$ cat config.mk
export PLATFORM = asap7
export DESIGN_NAME = reg_bus_arbiter
export DESIGN_NICKNAME = d
export VERILOG_FILES = /design/src/rtl/reg_bus_arbiter_pkg.sv /design/src/rtl/reg_bus_arbiter.sv
export SDC_FILE = /design/constraint.sdc
export NUM_CORES = 1
export LEC_CHECK = 0
export ABC_AREA = 1
export ABC_CLOCK_PERIOD_IN_PS = 273
export BUFFER_PORTS_ARGS = -buffer_cell BUFx2_ASAP7_75t_R
export CORE_MARGIN = 1.2
export CORE_UTILIZATION = 35
export CORNER = TC
export CTS_CLUSTER_SIZE = 28
export DETAILED_ROUTE_END_ITERATION = 16
export PLACE_DENSITY = 0.61
export SLEW_MARGIN = 0
export SYNTH_ARGS = -nofsm -noshare
export SYNTH_HDL_FRONTEND = slang
export SYNTH_SLANG_ARGS = --single-unit
export TNS_END_PERCENT = 50
$ cat constraint.sdc
# times in ps, capacitances in fF
create_clock -name sysclk -period 273 [get_ports sysclk]
set_input_delay 13.65 -clock sysclk [delete_from_list [all_inputs] [get_ports sysclk]]
set_output_delay 13.65 -clock sysclk [all_outputs]
set_load 5 [all_outputs]
$ cat src/rtl/reg_bus_arbiter_pkg.sv
// reg_bus_arbiter_pkg: shared state encoding, owner codes and burst counter width
package reg_bus_arbiter_pkg;
  typedef enum logic [1:0] {IDLE, ACCESS, RWAIT, DONE} state_e;
  localparam logic OWNER_FW  = 1'b0;
  localparam logic OWNER_ETH = 1'b1;
  localparam int   BURST_W   = 8;
endpackage

$ cat src/rtl/reg_bus_arbiter.sv
// reg_bus_arbiter: serialises FireWire and Ethernet host quadlet accesses onto the register-file bus,
// round-robin with an optional bounded lock for short bursts
module reg_bus_arbiter
  import reg_bus_arbiter_pkg::*;
#(
  parameter int RD_LATENCY = 1,
  parameter int MAX_BURST  = 16
) (
  input  logic        sysclk,
  input  logic        reset_n,
  input  logic        fw_req,
  input  logic        fw_wr,
  input  logic        fw_lock,
  input  logic [15:0] fw_addr,
  input  logic [31:0] fw_wdata,
  output logic        fw_ack,
  output logic [31:0] fw_rdata,
  input  logic        eth_req,
  input  logic        eth_wr,
  input  logic        eth_lock,
  input  logic [15:0] eth_addr,
  input  logic [31:0] eth_wdata,
  output logic        eth_ack,
  output logic [31:0] eth_rdata,
  output logic [15:0] reg_raddr,
  output logic [15:0] reg_waddr,
  output logic [31:0] reg_wdata,
  output logic        reg_wen,
  input  logic [31:0] reg_rdata,
  output logic        owner,
  output logic        busy
);
  localparam logic [BURST_W-1:0] BURST_MAX = BURST_W'(MAX_BURST);
  localparam logic [2:0]         CNT_LAST  = 3'(RD_LATENCY - 1);
  state_e             state_q, state_d;
  logic               owner_q, owner_d, lock_q, lock_d, wr_q, wr_d, gnt;
  logic [BURST_W-1:0] burst_q, burst_d;
  logic [2:0]         cnt_q, cnt_d;
  logic [15:0]        addr_q, addr_d;
  logic [31:0]        wdata_q, wdata_d, fw_rdata_q, fw_rdata_d, eth_rdata_q, eth_rdata_d;
  // lock_q is the last owner's lock as seen at its DONE, so it only ever favours that owner
  function automatic logic grant(input logic fw, input logic eth, input logic own,
                                 input logic lk, input logic [BURST_W-1:0] cnt);
    return (fw && eth) ? ((lk && cnt < BURST_MAX) ? own : ~own) : eth;
  endfunction
  always_ff @(posedge sysclk or negedge reset_n) begin
    if (!reset_n) begin
      state_q     <= IDLE;
      owner_q     <= OWNER_ETH;
      lock_q      <= 1'b0;
      wr_q        <= 1'b0;
      burst_q     <= '0;
      cnt_q       <= '0;
      addr_q      <= '0;
      wdata_q     <= '0;
      fw_rdata_q  <= '0;
      eth_rdata_q <= '0;
    end else begin
      state_q     <= state_d;
      owner_q     <= owner_d;
      lock_q      <= lock_d;
      wr_q        <= wr_d;
      burst_q     <= burst_d;
      cnt_q       <= cnt_d;
      addr_q      <= addr_d;
      wdata_q     <= wdata_d;
      fw_rdata_q  <= fw_rdata_d;
      eth_rdata_q <= eth_rdata_d;
    end
  end
  always_comb begin
    state_d     = state_q;
    owner_d     = owner_q;
    lock_d      = lock_q;
    wr_d        = wr_q;
    burst_d     = burst_q;
    cnt_d       = cnt_q;
    addr_d      = addr_q;
    wdata_d     = wdata_q;
    fw_rdata_d  = fw_rdata_q;
    eth_rdata_d = eth_rdata_q;
    gnt         = grant(fw_req, eth_req, owner_q, lock_q, burst_q);
    case (state_q)
      IDLE: if (fw_req || eth_req) begin
        state_d = ACCESS;
        owner_d = gnt;
        wr_d    = gnt ? eth_wr : fw_wr;
        addr_d  = gnt ? eth_addr : fw_addr;
        wdata_d = gnt ? eth_wdata : fw_wdata;
        burst_d = (gnt == owner_q && lock_q) ? ((burst_q < BURST_MAX) ? burst_q + BURST_W'(1) : burst_q) : '0;
      end
      ACCESS: begin
        state_d = wr_q ? DONE : RWAIT;
        cnt_d   = '0;
      end
      RWAIT: if (cnt_q == CNT_LAST) begin
        state_d     = DONE;
        fw_rdata_d  = owner_q ? fw_rdata_q : reg_rdata;
        eth_rdata_d = owner_q ? reg_rdata : eth_rdata_q;
      end else begin
        cnt_d = cnt_q + 3'd1;
      end
      DONE: begin
        state_d = IDLE;
        lock_d  = owner_q ? eth_lock : fw_lock;
        burst_d = (owner_q ? eth_lock : fw_lock) ? burst_q : '0;
      end
      default: state_d = IDLE;
    endcase
  end
  assign reg_raddr = addr_q;
  assign reg_waddr = addr_q;
  assign reg_wdata = wdata_q;
  assign reg_wen   = (state_q == ACCESS) && wr_q;
  assign fw_ack    = (state_q == DONE) && (owner_q == OWNER_FW);
  assign eth_ack   = (state_q == DONE) && (owner_q == OWNER_ETH);
  assign fw_rdata  = fw_rdata_q;
  assign eth_rdata = eth_rdata_q;
  assign owner     = owner_q;
  assign busy      = state_q != IDLE;
endmodule

Yosys cells after proc, flatten, opt, wreduce, memory -nomap -nowiden
Cells that the tools add are included.
Widths: inputs -> output; s select.
- $add $sub $neg: 2
- order comparisons: 1
- eq/ne operators: 9
- multiplexer cells: 17
- bitwise logic cells: 1
- reductions and logical operators: 18
- operators with widths (kind ; number):
    $mux 32 ; 1
    $mux 8 ; 4
    $mux 16 ; 1
    $pmux 8 s2 ; 1
    $add 8x1->8 const B ; 1
    $lt 8x5->1 const B ; 1
    $ne 2x2->1 const B ; 4
    $pmux 2 s4 ; 1
    $logic_and 1x1->1 ; 6
    $pmux 3 s2 ; 1
    $reduce_and 2->1 ; 3
    $reduce_and 3->1 ; 2
    $reduce_bool 2->1 ; 3
    $mux 1 ; 5
    $eq 2x2->1 const B ; 2
    $mux 2 ; 2
    $reduce_and 4->1 ; 1
    $add 3x1->3 const B ; 1
    $logic_not 3->1 ; 1
    $mux 3 ; 1
    $ne 3x3->1 const B ; 1
    $eq 2x1->1 const B ; 1
    $logic_not 2->1 ; 1
    $eq 1x1->1 ; 1
    2 further kinds ; 2
- register bits: 128
- input port bits: 136
- output and inout port bits: 133
- logic and storage cells: 58

Depth between registers and ports, before layout
Gate-level depths: netlist of run 1.
- depth after elaboration: 9
- gate-level depth with buffers: 9
- gate-level depth less buffers: 9

Worst setup path after synthesis of run 1
No wires, ideal clock.
- path type: reg2reg
- from: register burst_q[4]
- to: register addr_q[0] (netlist: reg_raddr[0])
- setup time: 23.7 ps
- arrival time: 254.9 ps
- required time: 249.3 ps
- setup slack: -5.6 ps
- stages on the path, launching flop included: 9
- buffers on the path: 2
- clock period less this slack: 278.6 ps
- cell sequence: DFFASRHQNx1 NAND2x2 NOR3x2 XOR2x1 AO21x1 BUFx6f BUFx3 AO21x1 OAI21x1
- cells in the longest elaborated chain, start to end: 5
- ends and longest elaborated chain (element ; RTL line ; text):
    start, declared ; reg_bus_arbiter.sv:37 ; logic [BURST_W-1:0] burst_q, burst_d;
    start signal, assigned ; reg_bus_arbiter.sv:63 ; burst_q <= burst_d;
    $lt 8x5->1 ; reg_bus_arbiter.sv:44 ; return (fw && eth) ? ((lk && cnt < BURST_MAX) ? own : ~own) : eth;
    $logic_and 1x1->1 ; reg_bus_arbiter.sv:44 ;
    $mux 1 (2 in a row) ; reg_bus_arbiter.sv:44 ;
    $mux 16 ; reg_bus_arbiter.sv:88 ; addr_d = gnt ? eth_addr : fw_addr;
    end signal, assigned ; reg_bus_arbiter.sv:65 ; addr_q <= addr_d;
    end, declared ; reg_bus_arbiter.sv:39 ; logic [15:0] addr_q, addr_d;
No other way between the ends.
A chain may end at the register's enable or synchronous reset.

Worst setup path in the final report of run 1
- from: register burst_q[5]
- to: register wdata_q[21] (netlist: reg_wdata[21])
- cells in the longest elaborated chain, start to end: 5
- ends and longest elaborated chain (element ; RTL line ; text):
    $lt 8x5->1 ; reg_bus_arbiter.sv:44 ;
    $logic_and 1x1->1 ; reg_bus_arbiter.sv:44 ;
    $mux 1 (2 in a row) ; reg_bus_arbiter.sv:44 ;
    $mux 32 ; reg_bus_arbiter.sv:89 ; wdata_d = gnt ? eth_wdata : fw_wdata;
    end signal, assigned ; reg_bus_arbiter.sv:66 ; wdata_q <= wdata_d;
    end, declared ; reg_bus_arbiter.sv:40 ; logic [31:0] wdata_q, wdata_d, fw_rdata_q, fw_rdata_d, eth_rdata_q, eth_rdata_d;
No other way between the ends.

==> metrics.txt, run 1 <==
commonest non-fill, non-tap cell in the layout=BUFx2; element type at the critical path start=flip-flop; Clock transition at path regs=around 17 ps; total CTS buffers=17; post-synthesis sequential element count=128; GR Util M2=18.0%; Mapped Cells=about 790; die area=about 380 um^2; status=complete, but fails checks; Antenna Cells=0; grt ovf=0; min-delay src=eth_lock; required time worst endpoint=around 340 ps; clk root buf=BUFx4; Least-Margin Pin Slew=158 ps; hold path depth=6; Total GRT Usage=8.61%; first-pass GRT wire length=between 4000 and 5000 um; worst path arrival time=between 300 and 400 ps; Max Transition Viols Final=0; async set-or-reset flop fraction in the synthesized netlist=100%; Synth Flop Type=DFFASRHQNx1; Worst Setup End Kind=flip-flop; # DRC=0; M4 usage=3.32%; Distinct cells, synth=29; worst skew pair latency=between 80 and 90 ps; top-area cell type share of the netlist area=between 40% and 50%; yosys warns=1; number of global-route vias before repair=8633; I/O Pins=between 200 and 300; syn_area_per_cell=0.128 um^2; critical path class=reg -> reg; # port buffers=between 200 and 300; overall die height=about 19 um; GPL Wtd Cong=about 0.55; Rows=62; vias per cell=between 5 and 6; pin count of the biggest net entering global routing=41; largest area contributor in the netlist=DFFASRHQNx1; pwr dens=around 23000 nW/um^2; detailed placement HPWL=between 1500 and 2000 um; clk sink count=about 130; Worst Hold End=lock_q; Area Overhead vs Synth=66.0%; RSZ-0062 raised after global routing=true; Hold Path Class=in -> reg; worst rel slew slack=50.6%; f_max=3520 MHz; static leakage=between 100 and 150 nW; final hold vios=0; Vias=just under 10k; CTS tree=built; failing checks=negative setup slack; Clock Skews=between 5 and 6 ps; R2R cell count=7; flop2flop setup slack=-11 ps; synthesized area=~100 um^2; post-route design area=around 170 um^2; M3 GRT Util=between 10% and 20%; Fin Setup TNS=-276 ps; largest fanout on the critical path=6; First-pass DRT Iterations=4; most frequent cells in the layout=BUFx2 (642), INVx1 (206), DFFASRHQNx1 (128), TIEHIx1 (128), AO21x1 (117); Total Wirelength=2940 um; Tmin final=about 280 ps; Antenna Nets Post-Route=0; reg-to-reg critical path endpoint=reg_wdata[21]; final setup violation count=50; register area share after synthesis=a little under half; final worst slack=-11.5 ps; DR iter-0 viols=between 150 and 200; ranking of synthesized cells by area=DFFASRHQNx1 (48%), NOR2x1 (10%), AO21x1 (10%); Core Util, Final=~60%; final worst-path cycle share=104%; nets=between 1.5k and 2k; Setup WS pre-CTS=-15.9 ps; Max rail drop VDD=around 9.4 mV; placeable core area=approximately 280 um^2; Area after DPL=131 um^2; CTS H-tree depth=4; share of cells above drive strength 1=about half; FF-to-FF Start=burst_q[5]; WL/cell=between 1.5 and 2 um; clock tree buffer depth=2; Top Usage Layer GRT=M2; Max Cap Viol=0; initial core utilization=a little over a third; die extent in x=~19 um
==> how the worst max path moves through the flow <==
stage,cells after the start,startpoint,slack (ps),to
after floorplan,8,burst_q[4],-2,reg_raddr[15]
after global placement,7,burst_q[7],-10,reg_raddr[5]
after detailed placement,7,burst_q[6],-16,reg_raddr[9]
after CTS,7,burst_q[7],-10,reg_wdata[19]
after global routing,7,burst_q[4],-18,reg_wdata[21]
final,7,burst_q[5],-11,reg_wdata[21]
==> critical path, cell delays in order (launching register included) <==
cell and delay, ps:
DFFASRHQNx1 69, NAND2x2 25, NOR3x2 19, XOR2x1 30
AO21x2 44, BUFx3 34, AO21x1 27, OAI21x1 14
==> cell families (layout without fill, tap and decap cells) <==
family | after synthesis | in the layout | share of synthesized area, %
buffers and inverters | 261 | 944 | 13.6
AND/OR/NAND/NOR | 215 | 215 | 20.1
AO/OA/AOI/OAI | 180 | 181 | 17.3
flip-flops | 128 | 128 | 47.9
XOR/XNOR | 6 | 6 | 0.964
other | 1 | 128 | 0.0432
==> report_power, final <==
part           internal [mW]  leakage [nW]  switching, mW
sequential             0.920          22.0          0.108
clock                  0.296          7.22          0.295
combinational          0.904          94.5           1.37
total                   2.12           124           1.78
==> Yosys cell counts, types with 4 or more instances <==
cell type / instances
OA21x2: 23
INVx1: 208
AOI211x1: 4
BUFx2: 34
NOR2x1: 120
XOR2x2: 4
NAND2x1: 64
AO21x1: 118
AND2x2: 5
NAND2x2: 5
OAI21x1: 30
NOR2x2: 9
DFFASRHQNx1: 128
BUFx3: 9
NOR3x1: 6
==> layer usage <==
layer / vias up / wire (um) / share of wire, %
M3: 700 / 1450 / 49
M1: 3786 / - / -
M5: 0 / 187 / 6.4
M2: 5062 / 990 / 34
M7: - / 0 / 0
M6: 0 / 0 / 0
M4: 197 / 317 / 11
==> state kept, by name, indices dropped and copies added (netlist names) <==
name and count:
fw_rdata 32, reg_raddr 16, state_q 2, lock_q 1, wr_q 1, burst_q 8, cnt_q 3, owner 1
reg_wdata 32, eth_rdata 32
==> stage by stage <==
step / std cells / hold WS, ps / power, mW
after floorplan: 918 / -13.0 / 2.62
after global placement: 1305 / 31.5 / 3.13
after detailed placement: 1305 / 33.0 / 3.13
after CTS: 1616 / -34.7 / 3.85
after global routing: 1726 / 0.0422 / 4.03
final: 1726 / 0.992 / 3.90
==> what timing repair did <==
action	in CTS	in global routing
gates resized for setup	17	7
hold buffers	270	105
pin swaps	14	16
gates cloned	4	1
setup endpoints to repair	48	68
setup buffers	5	4
hold endpoints to repair	171	55
==> cell type report <==
cell class	count	area [um^2]
Clock buffer	17	3.37
Inverter	210	9.29
Tie cell	128	5.60
Multi-Input combinational cell	402	39.6
Tap cell	124	3.62
Clock inverter	15	3.63
Timing Repair Buffer	702	54.5
Fill cell	1345	116
Sequential cell	128	48.5
Note: power is estimated with default switching activity, not from simulation.
==> inputs of run 2 (changes only) <==
--- a/config.mk
+++ b/config.mk
@@ -9,11 +9,11 @@
 export ABC_CLOCK_PERIOD_IN_PS = 273
 export BUFFER_PORTS_ARGS = -buffer_cell BUFx2_ASAP7_75t_R
 export CORE_MARGIN = 1.2
-export CORE_UTILIZATION = 35
+export CORE_UTILIZATION = 47
 export CORNER = TC
 export CTS_CLUSTER_SIZE = 28
 export DETAILED_ROUTE_END_ITERATION = 16
-export PLACE_DENSITY = 0.61
+export PLACE_DENSITY = 0.78
 export SLEW_MARGIN = 0
 export SYNTH_ARGS = -nofsm -noshare
 export SYNTH_HDL_FRONTEND = slang
==> run 2 against run 1 <==
Net effect: the run still ends with negative setup slack unresolved; first-iteration DRC count down 32%; clock power down 1%; worst hold slack better by 0.85 ps; clock skew about the same; sequential power about the same; register-to-register slack worse by 12 ps; via count up 1.4%; worst setup slack worse by 12 ps; fmax down 3.9%; critical endpoint is now reg_wdata[31]; largest power group unchanged.
==> metrics.txt, run 2 (synthesis results as in run 1) <==
grt ovf=0 (unchanged); Setup crit end=reg_wdata[31]; failing checks=negative setup slack; most frequent cells in the layout=BUFx2 (596), INVx1 (206), DFFASRHQNx1 (128), TIEHIx1 (128); Clock Skews=5.92 ps (-0.0162 ps); combinational power share=58.6% (about the same); largest fanout on the critical path=12 (+6); Tmin final=296 ps (+11.6 ps); DR iter-0 viols=133 (-32%); Internal Power=2.14 mW (+0.76%); # fillers=841 (-37%); Area after DPL=130 um^2 (-0.50%); detailed placement HPWL=1820 um (-2.1%); NetSw=1.77 mW (-0.21%); final worst-path cycle share=108% (+4.2 points); pin count of the biggest net entering global routing=45 (+9.8%); first-pass GRT wire length=4350 um (+2.7%); crit path from=burst_q[6]; final std cells w/o fill=1662 (-3.7%); hold path depth=6 (unchanged); reg-to-reg critical path endpoint=reg_wdata[31]; Antenna Nets Post-Route=0 (unchanged); Area Overhead vs Synth=60.3%; static leakage=120 nW (-2.7%); element type at the critical path start=flip-flop; overall die height=17.1 um (-12%); total CTS buffers=17 (unchanged); Cells after DPL=1285 (-1.5%); worst path arrival time=359 ps (+11 ps); worst rel slew slack=46.1% (-4.4 points); GPL Wtd Cong=0.537 (-2.0%); Clock transition at path regs=17 ps (about the same); commonest non-fill, non-tap cell in the layout=BUFx2; Fin Hold WS=1.84 ps (+0.851 ps); f_max=3380 MHz (-3.9%); Least-Margin Pin Slew=172 ps (+14.2 ps); clock power share=15.0% (about the same); clk root buf=BUFx4; required time worst endpoint=336 ps (about the same); # DRC=0 (unchanged); FF-to-FF Start=burst_q[6]; clock tree buffer depth=2 (unchanged); Max Cap Viol=0 (unchanged); flop2flop setup slack=-23 ps (-12 ps); Net Sw Frac=45.4% (-0.24 points); Max Transition Viols Final=0 (unchanged); nets=1679 (-2.7%); clk sink count=128 (unchanged); number of global-route vias before repair=9010 (+4.4%); die area=292 um^2 (-23%); initial core utilization=48.4% (+13 points); Worst Setup End Kind=flip-flop; final worst slack=-23.1 ps (-11.6 ps); First-pass DRT Iterations=4 (unchanged); placeable core area=209 um^2 (-26%); CTS tree=built; final setup violation count=56 (+12%); post-route design area=162 um^2 (-3.4%); die extent in x=17.1 um (-12%); I/O Pins=269 (unchanged); Flop pwr share=26.4% (about the same); pwr dens=24100 nW/um^2 (+3.9%); Antenna Cells=0 (unchanged); Total GRT Usage=11.7% (+3.1 points); vias per cell=5.94 (+5.3%); worst skew pair latency=84 ps (about the same); CTS H-tree depth=4 (unchanged); Total Wirelength=3210 um (+9.0%); share of cells above drive strength 1=48.0% (-1.9 points); status=complete, but fails checks; Rows=53 (-15%); # port buffers=268 (unchanged); final hold vios=0 (unchanged); Max rail drop VDD=9.19 mV (-2.1%); RSZ-0062 raised after global routing=true; Hold Path Class=in -> reg; Vias=9880 (+1.4%); critical path class=reg -> reg; R2R cell count=8 (+1); WL/cell=1.93 um (+13%); Overall Power=3.91 mW (+0.32%)
==> run 2: final cells by class <==
cell class              instances  area (um^2)  area share, %
flip-flops and latches        128         48.5           29.9
multi-input cells             401         39.1           24.1
clock buffers                  20         3.95           2.43
well taps                     106         3.09           1.90
repair buffers                657         51.2           31.5
tie cells                     128         5.60           3.45
inverters                     210         9.29           5.72
clock inverters                12         1.60          0.988
==> run 2: timing repair <==
item,CTS,global route
resized for setup,1,18
pin swaps,1,9
hold buffers,264,65
setup buffers,0,12
endpoints found under the setup margin,49,120
hold endpoints to repair,151,47
gates cloned,0,4
==> run 2: per-layer routing <==
layer / up-vias / wire, um / GRT usage [%]
M6: 0 / 0 / 0
M7: - / 0 / 0
M3: 839 / 1670 / 25.5
M1: 3692 / - / -
M2: 5147 / 922 / 23.0
M5: 2 / 199 / 3.87
M4: 200 / 421 / 4.64
==> run 2: metrics by stage <==
step                worst slack (ps)  utilization (%)  TNS [ps]
finish                         -23.1             77.5      -890
global route                   -29.6             77.5     -1295
CTS                            -13.0             73.9      -410
detailed placement             -10.1             62.1      -216
global placement               -6.58             62.1      -160
floorplan                      -2.47                -     -98.0
==> run 2: worst min-delay path by stage <==
| stage | start | endpoint | slack, ps |
|---|---|---|---|
| floorplan | reset_n | owner | -13 |
| global placement | reset_n | fw_rdata[10] | 36 |
| detailed placement | reset_n | fw_rdata[10] | 36 |
| CTS | fw_wdata[7] | reg_wdata[7] | -31 |
| global route | fw_addr[3] | reg_raddr[3] | 0.6 |
| finish | eth_addr[2] | reg_raddr[2] | 2 |
==> run 2: worst max-delay path: stages, from the launching register on <==
cell and delay, ps:
DFFASRHQNx1 70, NAND2x2 26, NOR3x2 17, XOR2x1 28, AO21x2 33, BUFx6f 27, BUFx6f 30, NOR2x1 14
OA21x2 23
==> run 2: power groups by stage <==
| stage | Clock (mW) | Sequential, mW | Combinational (mW) |
|---|---|---|---|
| after detailed placement | 0 | 1.04 | 2.08 |
| final | 0.585 | 1.03 | 2.29 |
| after floorplan | 0 | 1.03 | 1.59 |
| after CTS | 0.586 | 1.03 | 2.16 |
| after global placement | 0 | 1.04 | 2.06 |
| after global routing | 0.603 | 1.05 | 2.38 |
